File: src/rtl/res_station_age_pkg.sv
// Shared types for the age-ordered reservation station.
//  rename_data : renamed op as delivered by dispatch
//  rs_data     : op as held in the station and issued to the FU (adds rob_index)
//  rob_age()   : distance of a ROB index from the ROB head (smaller = older)
package res_station_age_pkg;

  localparam int RS_ROB_W  = 5;
  localparam int RS_PREG_W = 7;
  localparam int RS_N_PREG = 1 << RS_PREG_W;

  typedef struct packed {
    logic [1:0]           fu;
    logic [6:0]           opcode;
    logic [RS_PREG_W-1:0] pd_new;
    logic [RS_PREG_W-1:0] ps1;
    logic [RS_PREG_W-1:0] ps2;
    logic [31:0]          imm;
    logic [2:0]           func3;
    logic [6:0]           func7;
  } rename_data;

  typedef struct packed {
    rename_data          op;
    logic [RS_ROB_W-1:0] rob_index;
  } rs_data;

  // Modular subtraction: the head itself is age 0, wrap-around is implicit.
  function automatic logic [RS_ROB_W-1:0] rob_age(input logic [RS_ROB_W-1:0] idx,
                                                  input logic [RS_ROB_W-1:0] head);
    return idx - head;
  endfunction

endpackage

File: src/rtl/res_station_age_if.sv
// Bundle of all non-clock/reset signals of the reservation station.
//  master : dispatch / wakeup / flush / FU side driving the station
//  slave  : the station itself (issue_valid, data_out, full, count outputs)
interface res_station_age_if import res_station_age_pkg::*; #(
  parameter int DEPTH  = 8,
  parameter int N_WAKE = 2,
  parameter int PREG_W = RS_PREG_W,
  parameter int ROB_W  = RS_ROB_W,
  parameter int N_PREG = RS_N_PREG
);
  localparam int CNT_W = $clog2(DEPTH + 1);

  logic                           di_en;
  rename_data                     r_data;
  logic [ROB_W-1:0]               rob_index_in;
  logic [N_PREG-1:0]              preg_rtable;
  logic [N_WAKE-1:0]              wake_valid;
  logic [N_WAKE-1:0][PREG_W-1:0]  wake_tag;
  logic                           fu_ready;
  logic [ROB_W-1:0]               rob_head;
  logic                           flush;
  logic [ROB_W-1:0]               flush_tag;
  logic                           issue_valid;
  rs_data                         data_out;
  logic                           full;
  logic [CNT_W-1:0]               count;

  modport master (
    output di_en, r_data, rob_index_in, preg_rtable, wake_valid, wake_tag,
           fu_ready, rob_head, flush, flush_tag,
    input  issue_valid, data_out, full, count
  );

  modport slave (
    input  di_en, r_data, rob_index_in, preg_rtable, wake_valid, wake_tag,
           fu_ready, rob_head, flush, flush_tag,
    output issue_valid, data_out, full, count
  );

endinterface

File: src/rtl/res_station_age_oldest_picker.sv
// Oldest-eligible selector: binary tree of age comparators.
//  eligible    in  per-entry candidate mask
//  rob_index   in  per-entry ROB index
//  rob_head    in  age origin
//  grant_valid out at least one candidate
//  grant_idx   out entry holding the smallest age among candidates
// DEPTH need not be a power of two; missing leaves are tied off as invalid.
module rs_oldest_picker #(
  parameter int DEPTH = 8,
  parameter int ROB_W = 5
) (
  input  logic [DEPTH-1:0]            eligible,
  input  logic [DEPTH-1:0][ROB_W-1:0] rob_index,
  input  logic [ROB_W-1:0]            rob_head,
  output logic                        grant_valid,
  output logic [$clog2(DEPTH)-1:0]    grant_idx
);
  localparam int IDX_W  = $clog2(DEPTH);
  localparam int LEAVES = 1 << IDX_W;

  // Heap layout: node n has children 2n and 2n+1, leaves at LEAVES..2*LEAVES-1.
  logic             nv [2*LEAVES-1:1];
  logic [IDX_W-1:0] ni [2*LEAVES-1:1];
  logic [ROB_W-1:0] na [2*LEAVES-1:1];
  logic             take_right;

  always_comb begin
    take_right = 1'b0;
    for (int n = 1; n < 2*LEAVES; n++) begin
      nv[n] = 1'b0;
      ni[n] = '0;
      na[n] = '0;
    end
    for (int l = 0; l < DEPTH; l++) begin
      nv[LEAVES+l] = eligible[l];
      ni[LEAVES+l] = IDX_W'(l);
      na[LEAVES+l] = ROB_W'(rob_index[l] - rob_head);
    end
    // Children are always resolved before their parent (descending order).
    for (int n = LEAVES-1; n >= 1; n--) begin
      take_right = nv[2*n+1] && (!nv[2*n] || (na[2*n+1] < na[2*n]));
      nv[n] = nv[2*n] || nv[2*n+1];
      ni[n] = take_right ? ni[2*n+1] : ni[2*n];
      na[n] = take_right ? na[2*n+1] : na[2*n];
    end
    grant_valid = nv[1];
    grant_idx   = ni[1];
  end

endmodule

File: src/rtl/res_station_age.sv
// Age-ordered reservation station between dispatch and one functional unit.
//  clk, reset : clock, synchronous active-high reset
//  bus (slave): dispatch (di_en, r_data, rob_index_in, preg_rtable),
//               wakeup (wake_valid, wake_tag), issue (fu_ready, issue_valid,
//               data_out), age origin (rob_head), flush (flush, flush_tag),
//               status (full, count)
// Ops wait for both source tags, then the oldest ready op (by ROB age) issues.
// A flush removes every op younger than the mispredicted branch.
module res_station_age import res_station_age_pkg::*; #(
  parameter int DEPTH  = 8,
  parameter int N_WAKE = 2,
  parameter int PREG_W = RS_PREG_W,
  parameter int ROB_W  = RS_ROB_W,
  parameter int N_PREG = RS_N_PREG
) (
  input logic              clk,
  input logic              reset,
  res_station_age_if.slave bus
);
  localparam int IDX_W = $clog2(DEPTH);
  localparam int CNT_W = $clog2(DEPTH + 1);

  rs_data                      ent [DEPTH];
  logic [DEPTH-1:0]            valid, rdy1, rdy2;
  logic [DEPTH-1:0]            wake1, wake2, killed, eligible;
  logic [DEPTH-1:0][ROB_W-1:0] ent_rob;
  logic [N_PREG-1:0]           rtable;
  logic [ROB_W-1:0]            flush_age;
  logic                        grant_valid, do_issue;
  logic [IDX_W-1:0]            grant_idx, free_idx;
  logic                        free_found, alloc, in_rdy1, in_rdy2;
  logic [CNT_W-1:0]            kill_cnt;

  function automatic logic tag_hit(input logic [PREG_W-1:0]             tag,
                                   input logic [N_WAKE-1:0]             wv,
                                   input logic [N_WAKE-1:0][PREG_W-1:0] wt);
    logic hit;
    hit = 1'b0;
    for (int p = 0; p < N_WAKE; p++) hit = hit | (wv[p] && (wt[p] == tag));
    return hit;
  endfunction

  assign rtable    = bus.preg_rtable;
  assign flush_age = rob_age(bus.flush_tag, bus.rob_head);

  always_comb begin
    for (int i = 0; i < DEPTH; i++) begin
      ent_rob[i]  = ent[i].rob_index;
      wake1[i]    = tag_hit(ent[i].op.ps1, bus.wake_valid, bus.wake_tag);
      wake2[i]    = tag_hit(ent[i].op.ps2, bus.wake_valid, bus.wake_tag);
      // Strictly younger than the branch; the branch itself survives.
      killed[i]   = bus.flush && valid[i] &&
                    (rob_age(ent[i].rob_index, bus.rob_head) > flush_age);
      eligible[i] = valid[i] && rdy1[i] && rdy2[i] && !killed[i];
    end
  end

  // Lowest-index free entry, from pre-edge occupancy only.
  always_comb begin
    free_found = 1'b0;
    free_idx   = '0;
    for (int i = DEPTH-1; i >= 0; i--) begin
      if (!valid[i]) begin
        free_found = 1'b1;
        free_idx   = IDX_W'(i);
      end
    end
  end

  always_comb begin
    kill_cnt = '0;
    for (int i = 0; i < DEPTH; i++) kill_cnt = kill_cnt + CNT_W'(killed[i]);
  end

  rs_oldest_picker #(.DEPTH(DEPTH), .ROB_W(ROB_W)) u_picker (
    .eligible    (eligible),
    .rob_index   (ent_rob),
    .rob_head    (bus.rob_head),
    .grant_valid (grant_valid),
    .grant_idx   (grant_idx)
  );

  // Same-cycle wake on a source tag bypasses into the new entry.
  assign in_rdy1  = rtable[bus.r_data.ps1] || tag_hit(bus.r_data.ps1, bus.wake_valid, bus.wake_tag);
  assign in_rdy2  = rtable[bus.r_data.ps2] || tag_hit(bus.r_data.ps2, bus.wake_valid, bus.wake_tag);
  assign alloc    = bus.di_en && !bus.full && !bus.flush && free_found;
  assign do_issue = bus.fu_ready && grant_valid;
  assign bus.full = (bus.count == CNT_W'(DEPTH));

  always_ff @(posedge clk) begin
    if (reset) begin
      valid           <= '0;
      bus.issue_valid <= 1'b0;
      bus.data_out    <= '0;
      bus.count       <= '0;
    end else begin
      for (int i = 0; i < DEPTH; i++) begin
        if (alloc && (free_idx == IDX_W'(i))) begin
          valid[i] <= 1'b1;
          ent[i]   <= '{op: bus.r_data, rob_index: bus.rob_index_in};
          rdy1[i]  <= in_rdy1;
          rdy2[i]  <= in_rdy2;
        end else begin
          if (killed[i] || (do_issue && (grant_idx == IDX_W'(i)))) valid[i] <= 1'b0;
          if (wake1[i]) rdy1[i] <= 1'b1;
          if (wake2[i]) rdy2[i] <= 1'b1;
        end
      end
      bus.issue_valid <= do_issue;
      if (do_issue) bus.data_out <= ent[grant_idx];
      // Killed and issued sets are disjoint, so the terms never double count.
      bus.count <= bus.count + CNT_W'(alloc) - CNT_W'(do_issue) - kill_cnt;
    end
  end

endmodule

File: src/flat_wrapper.sv
// flat-port wrapper written by rule: the top's interface ports become plain ports
module res_station_age_flat import res_station_age_pkg::*;
#(
  parameter int DEPTH  = 8,
  parameter int N_WAKE = 2,
  parameter int PREG_W = RS_PREG_W,
  parameter int ROB_W  = RS_ROB_W,
  parameter int N_PREG = RS_N_PREG
)
  (clk, reset, bus_di_en, bus_r_data, bus_rob_index_in, bus_preg_rtable, bus_wake_valid, bus_wake_tag, bus_fu_ready, bus_rob_head, bus_flush, bus_flush_tag, bus_issue_valid, bus_data_out, bus_full, bus_count);
  res_station_age_if #(.DEPTH(DEPTH), .N_WAKE(N_WAKE), .PREG_W(PREG_W), .ROB_W(ROB_W), .N_PREG(N_PREG)) bus_i ();
  input logic clk;
  input logic reset;
  input wire logic [$bits(bus_i.di_en)-1:0] bus_di_en;
  input wire logic [$bits(bus_i.r_data)-1:0] bus_r_data;
  input wire logic [$bits(bus_i.rob_index_in)-1:0] bus_rob_index_in;
  input wire logic [$bits(bus_i.preg_rtable)-1:0] bus_preg_rtable;
  input wire logic [$bits(bus_i.wake_valid)-1:0] bus_wake_valid;
  input wire logic [$bits(bus_i.wake_tag)-1:0] bus_wake_tag;
  input wire logic [$bits(bus_i.fu_ready)-1:0] bus_fu_ready;
  input wire logic [$bits(bus_i.rob_head)-1:0] bus_rob_head;
  input wire logic [$bits(bus_i.flush)-1:0] bus_flush;
  input wire logic [$bits(bus_i.flush_tag)-1:0] bus_flush_tag;
  output wire logic [$bits(bus_i.issue_valid)-1:0] bus_issue_valid;
  output wire logic [$bits(bus_i.data_out)-1:0] bus_data_out;
  output wire logic [$bits(bus_i.full)-1:0] bus_full;
  output wire logic [$bits(bus_i.count)-1:0] bus_count;
  assign bus_i.di_en = bus_di_en;
  assign bus_i.r_data = bus_r_data;
  assign bus_i.rob_index_in = bus_rob_index_in;
  assign bus_i.preg_rtable = bus_preg_rtable;
  assign bus_i.wake_valid = bus_wake_valid;
  assign bus_i.wake_tag = bus_wake_tag;
  assign bus_i.fu_ready = bus_fu_ready;
  assign bus_i.rob_head = bus_rob_head;
  assign bus_i.flush = bus_flush;
  assign bus_i.flush_tag = bus_flush_tag;
  assign bus_issue_valid = bus_i.issue_valid;
  assign bus_data_out = bus_i.data_out;
  assign bus_full = bus_i.full;
  assign bus_count = bus_i.count;
  res_station_age #(.DEPTH(DEPTH), .N_WAKE(N_WAKE), .PREG_W(PREG_W), .ROB_W(ROB_W), .N_PREG(N_PREG)) u_core (.clk(clk), .reset(reset), .bus(bus_i));
endmodule
File: config.mk
export PLATFORM = asap7
export DESIGN_NAME = res_station_age_flat
export DESIGN_NICKNAME = d
export VERILOG_FILES = /design/src/rtl/res_station_age_pkg.sv /design/src/rtl/res_station_age_if.sv /design/src/rtl/res_station_age_oldest_picker.sv /design/src/rtl/res_station_age.sv /design/src/flat_wrapper.sv
export SDC_FILE = /design/constraint.sdc
export NUM_CORES = 1
export LEC_CHECK = 0
export BUFFER_PORTS_ARGS = -buffer_cell BUFx2_ASAP7_75t_R
export CELL_PAD_IN_SITES_DETAIL_PLACEMENT = 1
export CELL_PAD_IN_SITES_GLOBAL_PLACEMENT = 1
export CORE_UTILIZATION = 49
export CORNER = TC
export DETAILED_ROUTE_END_ITERATION = 8
export GPL_TIMING_DRIVEN = 1
export PLACE_DENSITY_LB_ADDON = 0.1
export SLEW_MARGIN = 20
export SYNTH_ARGS = -nofsm -noshare
export SYNTH_HDL_FRONTEND = slang
export SYNTH_SLANG_ARGS = --single-unit
export TNS_END_PERCENT = 10
File: constraint.sdc
# times in ps, capacitances in fF
create_clock -name clk -period 1100 [get_ports clk]
set_input_delay 110 -clock clk [delete_from_list [all_inputs] [get_ports clk]]
set_output_delay 110 -clock clk [all_outputs]
set_load 3 [all_outputs]
==> Word level (Yosys, flattened, before mapping) <==
Memories as Yosys holds them, arrays and structs flattened. A register that Yosys moved wholly into a read port is not among the register bits.
Index checks and enable logic that the tools add are counted.
{ "totals": {"input_bits": 236, "wordCells": 452, "output_inout_bits": 83, "ram_bits": 616, "n_memories": 1, "ff_bits": 29} }
{ "classes": {"mux": 126, "n_reduce_logical": 193, "bitwise_logic": 19, "magnitude_cmp": 17, "n_eq_ne": 51, "addsub": 19} }
{ "memory_table": {"columns": ["memory", "words", "width", "read_ports", "rd_clocked_by_memory_dff", "write_ports", "line", "source"], "rows": [
  ["u_core.ent", 8, 77, 9, 1, 1, "res_station_age.sv:23", "rs_data ent [DEPTH];"]
]} }
{ "op_table": {"columns": ["op", "count"], "rows": [
  ["$mux 77", 7],
  ["$reduce_or 77->1", 7],
  ["$eq 7x7->1", 36],
  ["$logic_and 1x1->1", 103],
  ["$mux 1", 93],
  ["$mux 3", 16],
  ["$reduce_bool 2->1", 24],
  ["$sub 5x5->5", 9],
  ["$gt 5x5->1", 8],
  ["$lt 5x5->1", 7],
  ["$reduce_and 2->1", 16],
  ["$mux 5", 6],
  ["$add 4x1->4", 7],
  ["$eq 3x3->1 const B", 8],
  ["$logic_or 1x1->1", 24],
  ["$or 1x1->1", 18],
  ["$logic_not 1->1", 17],
  ["$lt 7x8->1 const B", 2],
  ["$bmux 1 s7", 2],
  ["$eq 3x2->1 const B", 4],
  ["$eq 3x1->1 const B", 2],
  ["$logic_not 3->1", 2],
  ["$eq 4x4->1 const B", 1],
  ["$mux 2", 2],
  ["4 further kinds", 4]
]} }

==> Depth between registers and ports, before layout <==
Gate-level depths: netlist of the first run.
An unclocked memory read counts as a cell.
{ "logic_depth": {"depth_word": 23, "mapped_depth": 31, "mapped_depth_nobuf": 24} }

==> Cells and area by module <==
From an unflattened synthesis of the first run, not the netlist that was laid out.
{ "unflattened": {"hier_cells": 5260, "hier_area_um2": 635.280} }
{ "by_module_without_submodules": {"columns": ["module", "cells_each", "area_per_inst_um2", "seq_area_each_um2", "instances"], "rows": [
  ["res_station_age", 4861, 590.300, 210.535, 1],
  ["rs_oldest_picker", 399, 44.979, 0.000, 1]
]} }

==> Worst setup path after synthesis of the first run <==
No wires, ideal clock.
{ "synth_path": {"path_type": "input -> register", "from": "input port bus_rob_head[0]", "to": "register, netlist name u_core.bus.data_out[60]", "stages": 29, "n_path_buf": 6, "t_required_ps": 1080.1, "t_arrival_ps": 1029.4, "setup_time_ps": 19.9, "path_slack_ps": 50.7, "cell_sequence": "BUFx6f BUFx2 BUFx2 NAND2x1 FAx1 INVx1 FAx1 AO22x1 OA22x2 OA31x2 MAJx2 MAJx2 OR4x1 OA211x2 OR4x1 AO33x2 AO21x2 OA211x2 AO21x1 OA33x2 OR4x1 AOI21x1 OAI21x1 BUFx6f BUFx3 BUFx3 NAND2x1 AO32x1 OA31x2"} }
{ "synth_between": {"elab_chain_cells": 17, "elab_cells_between_ends": 90, "classes_between": "add/sub: 9; order compare: 15; mux: 13; reduce/logical: 53"} }
{ "synth_rtl": {"columns": ["item", "line", "source"], "rows": [
  ["from (decl)", "flat_wrapper.sv:21", "input wire logic [$bits(bus_i.rob_head)-1:0] bus_rob_head;"],
  ["$sub 5x5->5 (on tied branches)", "res_station_age_pkg.sv:30, res_station_age_oldest_picker.sv:37", null],
  ["$gt 5x5->1", "res_station_age.sv:53", "(rob_age(ent[i].rob_index, bus.rob_head) > flush_age);"],
  ["$logic_and 1x1->1", "res_station_age.sv:52", "killed[i] = bus.flush && valid[i] &&"],
  ["$logic_not 1->1", "res_station_age.sv:54", "eligible[i] = valid[i] && rdy1[i] && rdy2[i] && !killed[i];"],
  ["$logic_and 1x1->1", "res_station_age.sv:54", null],
  ["$logic_not 1->1", "res_station_age_oldest_picker.sv:41", "take_right = nv[2*n+1] && (!nv[2*n] || (na[2*n+1] < na[2*n]));"],
  ["$logic_or 1x1->1", "res_station_age_oldest_picker.sv:41", null],
  ["$logic_and 1x1->1", "res_station_age_oldest_picker.sv:41", null],
  ["$mux 5", "res_station_age_oldest_picker.sv:44", "na[n] = take_right ? na[2*n+1] : na[2*n];"],
  ["$lt 5x5->1", "res_station_age_oldest_picker.sv:41", null],
  ["$logic_or 1x1->1", "res_station_age_oldest_picker.sv:41", null],
  ["$logic_and 1x1->1", "res_station_age_oldest_picker.sv:41", null],
  ["$mux 5", "res_station_age_oldest_picker.sv:44", null],
  ["$lt 5x5->1", "res_station_age_oldest_picker.sv:41", null],
  ["$logic_or 1x1->1", "res_station_age_oldest_picker.sv:41", null],
  ["$logic_and 1x1->1", "res_station_age_oldest_picker.sv:41", null],
  ["$mux 3", "res_station_age_oldest_picker.sv:43", "ni[n] = take_right ? ni[2*n+1] : ni[2*n];"]
]} }
Several ways; a longest one is shown, not always the timed one.
A chain may end at the register's enable or synchronous reset.

==> flow_summary_export.csv, run 1 <==
group,metric,value,unit
timing,setup_violations,22,
timing,fin_crit,1143,ps
yosys,yosys_warnings,1,
cts,cts_hold_buf,0,
global_routing,grt_max_degree,156,
worst_setup_path,r2r_start,"u_core.ent[1][0]$_DFFE_PP_",
power_and_ir_drop,total_power,0.002263,W
yosys,ys_types,46,
worst_setup_path,path_max_fanout,155,
worst_setup_path,timing.reg2reg.setup_slack,-43,ps
worst_setup_path,cp-start-kind,"flip-flop",
final_layout,layout-drive-gt1-share,32.57,%
yosys,yosys.area.top_type,"DFFHQNx1",
global_routing,track_usage,13.84,%
routing,wire_per_inst,3.187,um
final_layout,layout_common_cells,"785 x AO21x1, 722 x DFFHQNx1, 481 x NOR2x1",
die,die_h,37.47,um
worst_setup_path,worstPathRequired,1183,ps
die,die_area,1404,sq um
routing,wirelength,16.71,mm
routing,wl_m2,6.951,mm
worst_setup_path,slowest_delay,120,ps
timing,max_freq,875.1,MHz
yosys,synth_area_leaders,"DFFHQNx1 34%, AO21x1 11%, NOR2x1 6.8%, OA211x2 6.2%, XOR2x2 5.9%",
timing,finalCritPeriodShare,103.9,%
timing,finalHoldViolCount,0,
routing,dr_wl_m4,1.620,mm
timing,finClkSkew,13.30,ps
yosys,synth_area,616.6,sq um
routing,drt_iter0_drc,1025,
routing,viasPerCell,8.616,
final_layout,nFillCells,8460,
yosys,synthArstFlopShare,0,%
die,start_util,49.21,%
global_routing,grt_pass1_vias,40890,
cts,clock-root-buffer,"BUFx8",
final_layout,post-route-util,51.63,%
cts,clock_latency,105,ps
cts,cts_resized,0,
outcome,status,"finished, violations left",
worst_hold_path,whs_endpoint,"u_core.ent[1][37]$_DFFE_PP_",
yosys,syn_inst,4864,
worst_setup_path,r2r-end,"u_core.bus.data_out[55]$_SDFFE_PP0P_",
job,maxCapViolCount,0,
yosys,syn-num-nets,5122,
timing,holdWs,36.17,ps
cts,clock_sinks,722,
cts,clkSlewWorstSetupHoldPaths,19,ps
routing,drc,0,
cts,cts_buffers,41,
die,die_w,37.47,um
worst_setup_path,cp.arrival,1226,ps
routing,first_pass_iters,5,
timing,setup_ws,-42.69,ps
final_layout,num_antenna_cells,0,
final_layout,areaGrowthSynthToFinish,4.909,%
cts,tritoncts,"built",
worst_hold_path,worstHoldStart,"bus_r_data[32]",
placement,place_hpwl,10.39,mm
routing,vias,45180,
power_and_ir_drop,peakVddDrop,1528,uV
routing,ant_nets,0,
cts,cts.path.max_buffers,3,
timing,drv_slew,88,
routing,wl_m3,7.722,mm
worst_setup_path,path_class,"reg2reg",
routing,routed.top_layer,"M5",
final_layout,layout.nets,5143,
cts,h-tree-depth,2,
yosys,ys_ff_latch,722,
worst_setup_path,end_kind,"flip-flop",
yosys,yosys.area.top_type_share,34.14,%
die,pin_count,319,
worst_hold_path,worstHoldPathCells,2,
timing,tightest_slew,383.1,ps
worst_setup_path,rr_worst_depth,25,
yosys,yosysSeqAreaShare,34.14,%
yosys,syn_area_per_cell,0.1268,sq um
global_routing,grt_overflow,0,
global_routing,grt_pass1_wl,24.29,mm
die,rows,131,
worst_hold_path,hp-class,"in2reg",
placement,numPortBuffers,318,
power_and_ir_drop,p_leak,617.0,nW
timing,slew-limit-headroom,-19.71,%
die,design.core.area,1253,sq um
worst_setup_path,path_delay_family,"compound AO/OA/AOI/OAI gates",
worst_setup_path,cp_slowest_cell,"OA211x2",
yosys,synth-main-ff-cell,"DFFHQNx1",
timing,rsz0062_at_grt,"no",
worst_setup_path,cp_num_buf_inv,2,
power_and_ir_drop,powerDensity,3498,nW/um^2
outcome,violations,"max-slew violations, negative setup slack",
final_layout,layout_commonest_cell,"AO21x1",
placement,gp_congestion,0.5947,
## cell families after synthesis
logic type | count (synthesis) | synth area share [%]
compound gates | 1626 | 29.33
xor+xnor | 289 | 7.517
fa+ha+maj | 59 | 1.516
buf+inv | 808 | 7.853
flops | 722 | 34.14
simple gates | 1360 | 19.64
## per-stage QoR
step                instances  instance area [sq um]  setup TNS [ps]  worst slack (ps)
floorplan                4864                  616.6               0             50.74
global placement         5164                  626.1               0             34.42
detailed placement       5164                  626.1               0             14.37
CTS                      5238                  644.9               0             64.86
global route             5244                  646.9               0             21.85
finish                   5244                  646.9          -578.4            -42.69
## worst reg2reg max path, stage delays in order (launching register included)
cell      delay (ps)
DFFHQNx1          73
NAND2x1           20
FAx1              25
INVx1             20
FAx1              38
FAx1              30
XNOR2x2           39
XNOR2x2           41
OR2x2             25
OA31x2            29
AO211x2           26
AND4x1            38
OA211x2           59
OR4x1             42
AO33x2            40
AO21x2            32
OA211x2           36
AO21x1            26
OA33x2            42
OR4x1             51
AO21x2            37
BUFx10            39
OA211x2          237
AO21x1            28
OAI22x1           19
OA31x2            34
## cells in the mapped netlist (4+ instances only)
library cell / number
AO21x1: 786
DFFHQNx1: 722
NOR2x1: 481
INVx1: 398
BUFx2: 365
OA211x2: 327
NAND2x1: 311
AND2x2: 240
XOR2x2: 225
OAI21x1: 96
OR3x1: 92
AO221x1: 89
AND3x1: 81
OA31x2: 81
OR2x2: 67
OA21x2: 66
XNOR2x2: 64
AO32x1: 49
OAI22x1: 41
AND4x1: 40
AOI21x1: 37
MAJx2: 37
BUFx3: 34
AND5x1: 30
FAx1: 22
AOI22x1: 14
AO211x2: 9
BUFx6f: 8
OR4x1: 8
AO22x1: 6
AOI221x1: 5
NAND3x1: 5
AO222x2: 4
AOI211x1: 4
OA22x2: 4
## repair_timing
action	CTS	global route
hold endpoints to repair	0	0
setup endpoints to repair	0	2
setup buffers	0	1
## registers in the layout, indices dropped and copies added, names as in the netlist
| name | flops |
|---|---|
| u_core.bus.issue_valid | 1 |
| u_core.rdy2 | 8 |
| u_core.rdy1 | 8 |
| u_core.valid | 8 |
| u_core.bus.count | 4 |
| u_core.ent | 616 |
| u_core.bus.data_out | 77 |
## power by group
part	total (W)	leakage (nW)	switching (W)	internal, W
clock network	0.000620	27.8	0.000291	0.000329
registers	0.00104	157	0.0000890	0.000956
logic	0.000598	432	0.000279	0.000318
total	0.00226	617	0.000659	0.00160
## area by class of cell
class | instances | area [sq um] | share of cell area [%]
Timing Repair Buffer | 386 | 32.67 | 5.051
Sequential cell | 722 | 210.5 | 32.55
Clock inverter | 11 | 1.939 | 0.2998
Clock buffer | 63 | 16.84 | 2.603
Tap cell | 328 | 9.564 | 1.479
Multi-Input combinational cell | 3334 | 357.7 | 55.29
Inverter | 400 | 17.66 | 2.730
## metal layers
layer / up-vias / track usage [%]
M7: - / 0
M6: 0 / 0
M5: 0 / 2.338
M4: 289 / 3.104
M3: 2559 / 27.03
M2: 25690 / 35.13
M1: 16650 / -
## worst max-delay path by stage
stage               cells after the start                                   end                       start
global route                           26  u_core.bus.data_out[54]$_SDFFE_PP0P_  u_core.ent[1][0]$_DFFE_PP_
CTS                                    24  u_core.bus.data_out[50]$_SDFFE_PP0P_  u_core.ent[1][0]$_DFFE_PP_
detailed placement                     25  u_core.bus.data_out[47]$_SDFFE_PP0P_             bus_rob_head[0]
floorplan                              29  u_core.bus.data_out[60]$_SDFFE_PP0P_             bus_rob_head[0]
global placement                       25  u_core.bus.data_out[37]$_SDFFE_PP0P_             bus_rob_head[1]
finish                                 25  u_core.bus.data_out[55]$_SDFFE_PP0P_  u_core.ent[1][0]$_DFFE_PP_
(Power assumes the default switching activity.)
==> run 2: changes to the inputs <==
--- a/config.mk
+++ b/config.mk
@@ -8,7 +8,7 @@
 export BUFFER_PORTS_ARGS = -buffer_cell BUFx2_ASAP7_75t_R
 export CELL_PAD_IN_SITES_DETAIL_PLACEMENT = 1
 export CELL_PAD_IN_SITES_GLOBAL_PLACEMENT = 1
-export CORE_UTILIZATION = 49
+export CORE_UTILIZATION = 44
 export CORNER = TC
 export DETAILED_ROUTE_END_ITERATION = 8
 export GPL_TIMING_DRIVEN = 1
==> constraint.sdc (replaced) <==
# times in ps, capacitances in fF
create_clock -name clk -period 1000 [get_ports clk]
set_input_delay 100 -clock clk [delete_from_list [all_inputs] [get_ports clk]]
set_output_delay 100 -clock clk [all_outputs]
set_load 3 [all_outputs]
==> run 2 against run 1 <==
  * The run now ends clean
  * Sequential power increased by 11%
  * Utilization fell by 4.3 points
  * Clock power grew 3.7%
  * Global-route usage fell by 1.1 points
  * Cell area rose by 1.9%
  * Via count grew 1.1%
  * Hold slack lost 12 ps
  * Critical path depth rose by 2
  * Register-to-register slack improved by 62 ps
  * Largest power group unchanged
==> flow_summary_export.csv, run 2 (synthesized netlist as in run 1, its figures left out) <==
group,metric,value,unit
global_routing,grt_max_degree,139,
die,die_w,39.43,um
worst_setup_path,r2r_start,"u_core.ent[1][0]$_DFFE_PP_",
timing,tightest_slew,248.5,ps
routing,vias,45700,
worst_setup_path,rr_worst_depth,27,
final_layout,seqCellArea,210.6,sq um
worst_setup_path,path_max_fanout,35,
timing,finalCritPeriodShare,98.11,%
worst_hold_path,worstHoldPathCells,2,
worst_setup_path,timing.reg2reg.setup_slack,19,ps
placement,place_area,635.7,sq um
cts,cts_buffers,42,
worst_hold_path,hp-class,"in2reg",
die,pin_count,319,
die,design.core.area,1392,sq um
placement,numPortBuffers,318,
timing,fin_crit,981.1,ps
worst_setup_path,worstPathRequired,1083,ps
routing,dr_wl_m4,1.378,mm
die,rows,138,
final_layout,layout_commonest_cell,"AO21x1",
worst_setup_path,cp-start-kind,"flip-flop",
outcome,status,"finished clean",
timing,setup_violations,0,
final_layout,nFillCells,9032,
worst_setup_path,r2r-end,"u_core.bus.data_out[51]$_SDFFE_PP0P_",
power_and_ir_drop,p_leak,644.0,nW
timing,holdWs,24.13,ps
final_layout,multi_input_area,357.7,sq um
global_routing,grt_overflow,0,
cts,clock_latency,107,ps
final_layout,layout.nets,5248,
timing,max_freq,1019,MHz
final_layout,areaGrowthSynthToFinish,6.893,%
worst_hold_path,worstHoldStart,"bus_r_data[63]",
final_layout,regMostFlops,"u_core.ent",
placement,place_hpwl,10.86,mm
final_layout,layout_common_cells,"785 x AO21x1, 721 x DFFHQNx1, 481 x NOR2x1",
power_and_ir_drop,peakVddDrop,1716,uV
routing,drc,0,
power_and_ir_drop,total_power,0.002474,W
timing,setup_ws,18.92,ps
timing,finClkSkew,16.05,ps
cts,clock-root-buffer,"BUFx8",
timing,drv_slew,0,
routing,wirelength,17.17,mm
final_layout,stdcell_area,659.1,sq um
placement,dp.cells,5267,
final_layout,layout-drive-gt1-share,34.04,%
placement,gp_congestion,0.5767,
final_layout,reg_top3,"u_core.ent x616, u_core.bus.data_out x77",
placement,place_ws,-22.52,ps
die,die_area,1555,sq um
die,die_h,39.43,um
routing,wl_m2,7.420,mm
cts,cts_hold_buf,0,
global_routing,grt_pass1_vias,41390,
cts,clock_sinks,722,
worst_setup_path,cp.arrival,1064,ps
worst_setup_path,slowest_delay,63,ps
worst_hold_path,whs_endpoint,"u_core.ent[6][68]$_DFFE_PP_",
worst_setup_path,cp_slowest_cell,"OA211x2",
routing,viasPerCell,8.515,
worst_setup_path,path_class,"reg2reg",
final_layout,layout.cells.non_filler,5367,
worst_setup_path,end_kind,"flip-flop",
job,maxCapViolCount,0,
routing,wire_per_inst,3.198,um
routing,drt_iter0_drc,1050,
cts,cts.path.max_buffers,3,
power_and_ir_drop,powerDensity,3753,nW/um^2
cts,h-tree-depth,2,
die,start_util,44.29,%
timing,finalHoldViolCount,0,
cts,clkSlewWorstSetupHoldPaths,20,ps
final_layout,num_antenna_cells,0,
final_layout,largest_register_ff_count,616,
routing,first_pass_iters,6,
timing,slew-limit-headroom,22.34,%
global_routing,track_usage,12.76,%
routing,wl_m3,7.902,mm
global_routing,grt_pass1_wl,24.93,mm
cts,tritoncts,"built",
routing,ant_nets,0,
[run 2: changes by cell type in the layout (fill, tap and decap cells not counted), sizes merged]
cell,change
INV,+2
BUF,+103
[run 2: through the flow]
step | TNS, ps | utilization, %
after CTS | 0 | 46.91
after detailed placement | -688.1 | 45.66
after floorplan | -139.0 | -
after global routing | -2.196 | 47.34
after global placement | -107.5 | 45.66
final | 0 | 47.34
[run 2: critical path, delay by kind of cell (launching register included)]
kind	cells	cell delay (ps)
simple gates	5	188
flops	1	62
fa+ha+maj	3	84
xor+xnor	2	77
buf+inv	4	98
compound gates	13	418
[run 2: what timing repair did]
| action | 4_1_cts | 5_1_grt |
|---|---|---|
| gates resized for setup | 0 | 2 |
| setup endpoints to repair | 0 | 57 |
| setup buffers | 0 | 12 |
[run 2: final cells by class]
cell class,count,area share (%)
clock buffer,62,2.314
clock inverter,13,0.3208
inverter,400,2.681
multi-input combinational,3334,54.28
sequential,722,31.94
tap,346,1.531
timing repair buffer,490,6.933
[run 2: worst max path at each step]
stage / startpoint / to / cells past startpoint / slack [ps]
6_report: u_core.ent[1][0]$_DFFE_PP_ / u_core.bus.data_out[51]$_SDFFE_PP0P_ / 27 / 19
5_1_grt: u_core.ent[0][0]$_DFFE_PP_ / u_core.bus.data_out[51]$_SDFFE_PP0P_ / 25 / -2
4_1_cts: u_core.ent[0][0]$_DFFE_PP_ / u_core.bus.data_out[20]$_SDFFE_PP0P_ / 23 / 11
3_5_place_dp: bus_rob_head[0] / u_core.bus.data_out[20]$_SDFFE_PP0P_ / 24 / -23
3_3_place_gp: bus_rob_head[1] / u_core.bus.data_out[6]$_SDFFE_PP0P_ / 26 / -9
2_1_floorplan: bus_rob_head[0] / u_core.bus.data_out[51]$_SDFFE_PP0P_ / 29 / -3
[run 2: metal layers]
layer / up-vias / GRT usage, %
M7: - / 0
M6: 0 / 0
M5: 2 / 2.305
M4: 296 / 2.428
M3: 2278 / 24.91
M2: 26270 / 32.64
M1: 16860 / -
[run 2: where the power goes]
group          leakage [nW]  switching [W]  internal, W
Combinational           461       0.000312     0.000368
Clock                  25.2       0.000320     0.000323
Sequential              157      0.0000976      0.00105
Total                   644       0.000730      0.00174
==> run 3: changes to the inputs <==
--- a/config.mk
+++ b/config.mk
@@ -5,6 +5,7 @@
 export SDC_FILE = /design/constraint.sdc
 export NUM_CORES = 1
 export LEC_CHECK = 0
+export ABC_AREA = 1
 export BUFFER_PORTS_ARGS = -buffer_cell BUFx2_ASAP7_75t_R
 export CELL_PAD_IN_SITES_DETAIL_PLACEMENT = 1
 export CELL_PAD_IN_SITES_GLOBAL_PLACEMENT = 1
==> run 3 against run 2 <==
  * First-iteration DRC count fell by 25%
  * Utilization decreased by 0.71 points
  * Critical path depth increased by 6
  * Via count rose by 13%
  * Maximum frequency fell by 1.6%
  * Setup slack got worse by 16 ps
  * Non-clock buffer count down 29
  * Critical path type unchanged
==> flow_summary_export.csv, run 3 <==
group,metric,value,unit
cts,cts_hold_buf,0,
power_and_ir_drop,total_power,0.002619,W
final_layout,layout_common_cells,"901 x AO21x1, 722 x DFFHQNx1, 707 x NOR2x1",
worst_setup_path,r2r-end,"u_core.bus.data_out[14]$_SDFFE_PP0P_",
yosys,yosys.area.top_type,"DFFHQNx1",
yosys,synth_common_cells,"901 x AO21x1, 722 x DFFHQNx1, 707 x NOR2x1",
yosys,synth-main-ff-cell,"DFFHQNx1",
worst_setup_path,cp-start-kind,"flip-flop",
timing,slew-limit-headroom,18.99,%
yosys,yosysMostFrequentCell,"AO21x1",
final_layout,largest_register_ff_count,616,
cts,clock_sinks,722,
worst_hold_path,worstHoldPathCells,2,
final_layout,layout.nets,5955,
yosys,yosys.area.top_type_share,30.93,%
cts,clkSlewWorstSetupHoldPaths,20,ps
worst_setup_path,path_max_fanout,80,
timing,drv_slew,0,
cts,cts.path.max_buffers,3,
placement,gp_congestion,0.5845,
cts,clock-root-buffer,"BUFx8",
global_routing,grt_pass1_wl,28.64,mm
final_layout,areaGrowthSynthToFinish,5.273,%
timing,finalCritPeriodShare,99.70,%
final_layout,num_antenna_cells,0,
yosys,synth_area,680.7,sq um
power_and_ir_drop,powerDensity,3654,nW/um^2
power_and_ir_drop,power_frac_comb,30.0,%
timing,max_freq,1003,MHz
die,die_h,41.33,um
routing,vias,51430,
cts,cts_buffers,43,
worst_hold_path,whs_endpoint,"u_core.bus.issue_valid$_SDFF_PP0_",
power_and_ir_drop,peakVddDrop,1530,uV
die,start_util,44.29,%
power_and_ir_drop,p_sw,0.0008465,W
outcome,status,"finished clean",
timing,tightest_slew,259.2,ps
yosys,syn_inst,5652,
worst_setup_path,cp_slowest_cell,"DFFHQNx1",
placement,numPortBuffers,318,
global_routing,track_usage,13.40,%
worst_setup_path,cp.arrival,1081,ps
timing,fin_crit,997.0,ps
yosys,yosys_warnings,1,
timing,rsz0062_at_grt,"yes",
power_and_ir_drop,sw_frac_of_total,32.32,%
routing,drc,0,
final_layout,reg_top3,"u_core.ent x616, u_core.bus.data_out x77",
routing,wirelength,19.54,mm
power_and_ir_drop,pwr-share-seq,43.4,%
yosys,ys_types,42,
die,design.core.area,1537,sq um
die,die_w,41.33,um
power_and_ir_drop,clkPwrFrac,26.6,%
worst_setup_path,end_kind,"flip-flop",
routing,drt_iter0_drc,785,
worst_setup_path,slowest_delay,72,ps
timing,setup_violations,0,
yosys,yosysSeqAreaShare,30.93,%
timing,finClkSkew,13.53,ps
routing,viasPerCell,8.441,
routing,wire_per_inst,3.207,um
yosys,synthArstFlopShare,0,%
worst_setup_path,r2r_start,"u_core.ent[1][0]$_DFFE_PP_",
worst_setup_path,timing.reg2reg.setup_slack,3,ps
die,pin_count,319,
global_routing,grt_pass1_vias,47140,
timing,holdWs,17.56,ps
job,maxCapViolCount,0,
global_routing,grt_overflow,0,
worst_setup_path,rr_worst_depth,33,
timing,finalHoldViolCount,0,
die,die_area,1708,sq um
yosys,syn_area_per_cell,0.1204,sq um
worst_setup_path,startpoint,"u_core.ent[1][0]$_DFFE_PP_",
global_routing,grt_max_degree,126,
final_layout,nFillCells,10200,
die,rows,145,
worst_setup_path,cp_common_cell,"NAND2x1",
worst_setup_path,worstPathRequired,1084,ps
cts,clock_latency,107,ps
routing,ant_nets,0,
worst_hold_path,worstHoldStart,"bus_fu_ready",
cts,tritoncts,"built",
yosys,synth_area_leaders,"DFFHQNx1 31%, AOI21x1 12%, AO21x1 12%, NOR2x1 9.1%, NAND2x1 6.4%",
final_layout,layout_commonest_cell,"AO21x1",
power_and_ir_drop,intPower,0.001772,W
yosys,ys_ff_latch,722,
worst_hold_path,hp-class,"in2reg",
routing,first_pass_iters,4,
yosys,syn-num-nets,5910,
cts,h-tree-depth,2,
power_and_ir_drop,p_leak,672.4,nW
final_layout,layout-drive-gt1-share,17.14,%
worst_setup_path,path_class,"reg2reg",
placement,place_hpwl,12.69,mm
final_layout,regMostFlops,"u_core.ent",
run 3: cell types whose count changed in the layout (fill, tap and decap cells not counted), sizes merged, moves of 65 or more:
cell,previous run,this run
OA211,327,66
AND3,82,154
NAND2,311,503
OAI21,96,361
AOI21,37,686
OR2,67,2
AO221,89,22
AO21,787,901
NOR2,481,708
AND2,240,37
XOR2,225,116
OA31,81,0
OA21,66,131
run 3: power by group through the flow:
stage	Combinational [W]	Clock, W	Sequential, W
final	0.000785	0.000696	0.00114
after global routing	0.000821	0.000728	0.00114
after CTS	0.000775	0.000703	0.00114
after detailed placement	0.000772	0	0.00117
after global placement	0.000767	0	0.00117
after floorplan	0.000661	0	0.00115
run 3: kinds of logic after synthesis:
family,synth area share [%]
adders and majority gates,0.7947
buffers and inverters,8.049
AOI/OAI and AO/OA,35.85
and+or+nand+nor,20.28
xor gates and xnor gates,4.100
DFF,30.93
run 3: what timing repair did:
action                                  4_1_cts  5_1_grt
endpoints found under the setup margin        0       69
resized for setup                             0        8
setup buffers                                 0        7
endpoints found under the hold margin         0        0
run 3: worst max-delay path by stage:
stage | end | slack (ps) | depth (start not counted)
after global placement | u_core.bus.data_out[33]$_SDFFE_PP0P_ | -17 | 32
final | u_core.bus.data_out[14]$_SDFFE_PP0P_ | 3 | 33
after CTS | u_core.bus.data_out[12]$_SDFFE_PP0P_ | 25 | 29
after floorplan | u_core.bus.count[3]$_SDFF_PP0_ | 3 | 30
after global routing | u_core.bus.data_out[4]$_SDFFE_PP0P_ | -4 | 33
after detailed placement | u_core.bus.data_out[12]$_SDFFE_PP0P_ | -14 | 32
run 3: cell type report:
class                      count  area [sq um]  share of cell area (%)
inverter                     431         19.13                   2.669
clock inverter                10         1.808                  0.2523
tap                          363         10.59                   1.477
multi-input combinational   4038         415.8                   58.02
sequential                   722         210.5                   29.38
clock buffer                  68         17.31                   2.415
timing repair buffer         461         41.47                   5.786
run 3: per-stage QoR:
step,cell area (sq um),setup WS (ps),util [%],TNS (ps),instances
2_1_floorplan,680.8,2.563,-,0,5652
3_3_place_gp,693.7,-16.57,45.13,-559.7,6001
3_5_place_dp,693.7,-14.37,45.13,-330.2,6001
4_1_cts,712.8,25.11,46.38,0,6079
5_1_grt,716.6,-4.310,46.62,-42.15,6093
6_report,716.6,3.014,46.62,0,6093
run 3: routing by layer:
metal / global-route usage (%) / vias up / routed length (um)
M4: 2.720 / 320 / 1584
M3: 27.37 / 2501 / 9354
M7: 0 / - / 0
M1: - / 19070 / -
M2: 33.10 / 29540 / 8204
M6: 0 / 0 / 0
M5: 1.753 / 0 / 396
run 3: critical path: cells and delay by family (launching register included):
family                   cells  cell delay (ps)
AND/OR/NAND/NOR             16              333
XOR/XNOR                     2               76
AO/OA/AOI/OAI                8              193
flip-flops                   1               72
adder cells (fa/ha/maj)      3               82
buffers and inverters        4              126
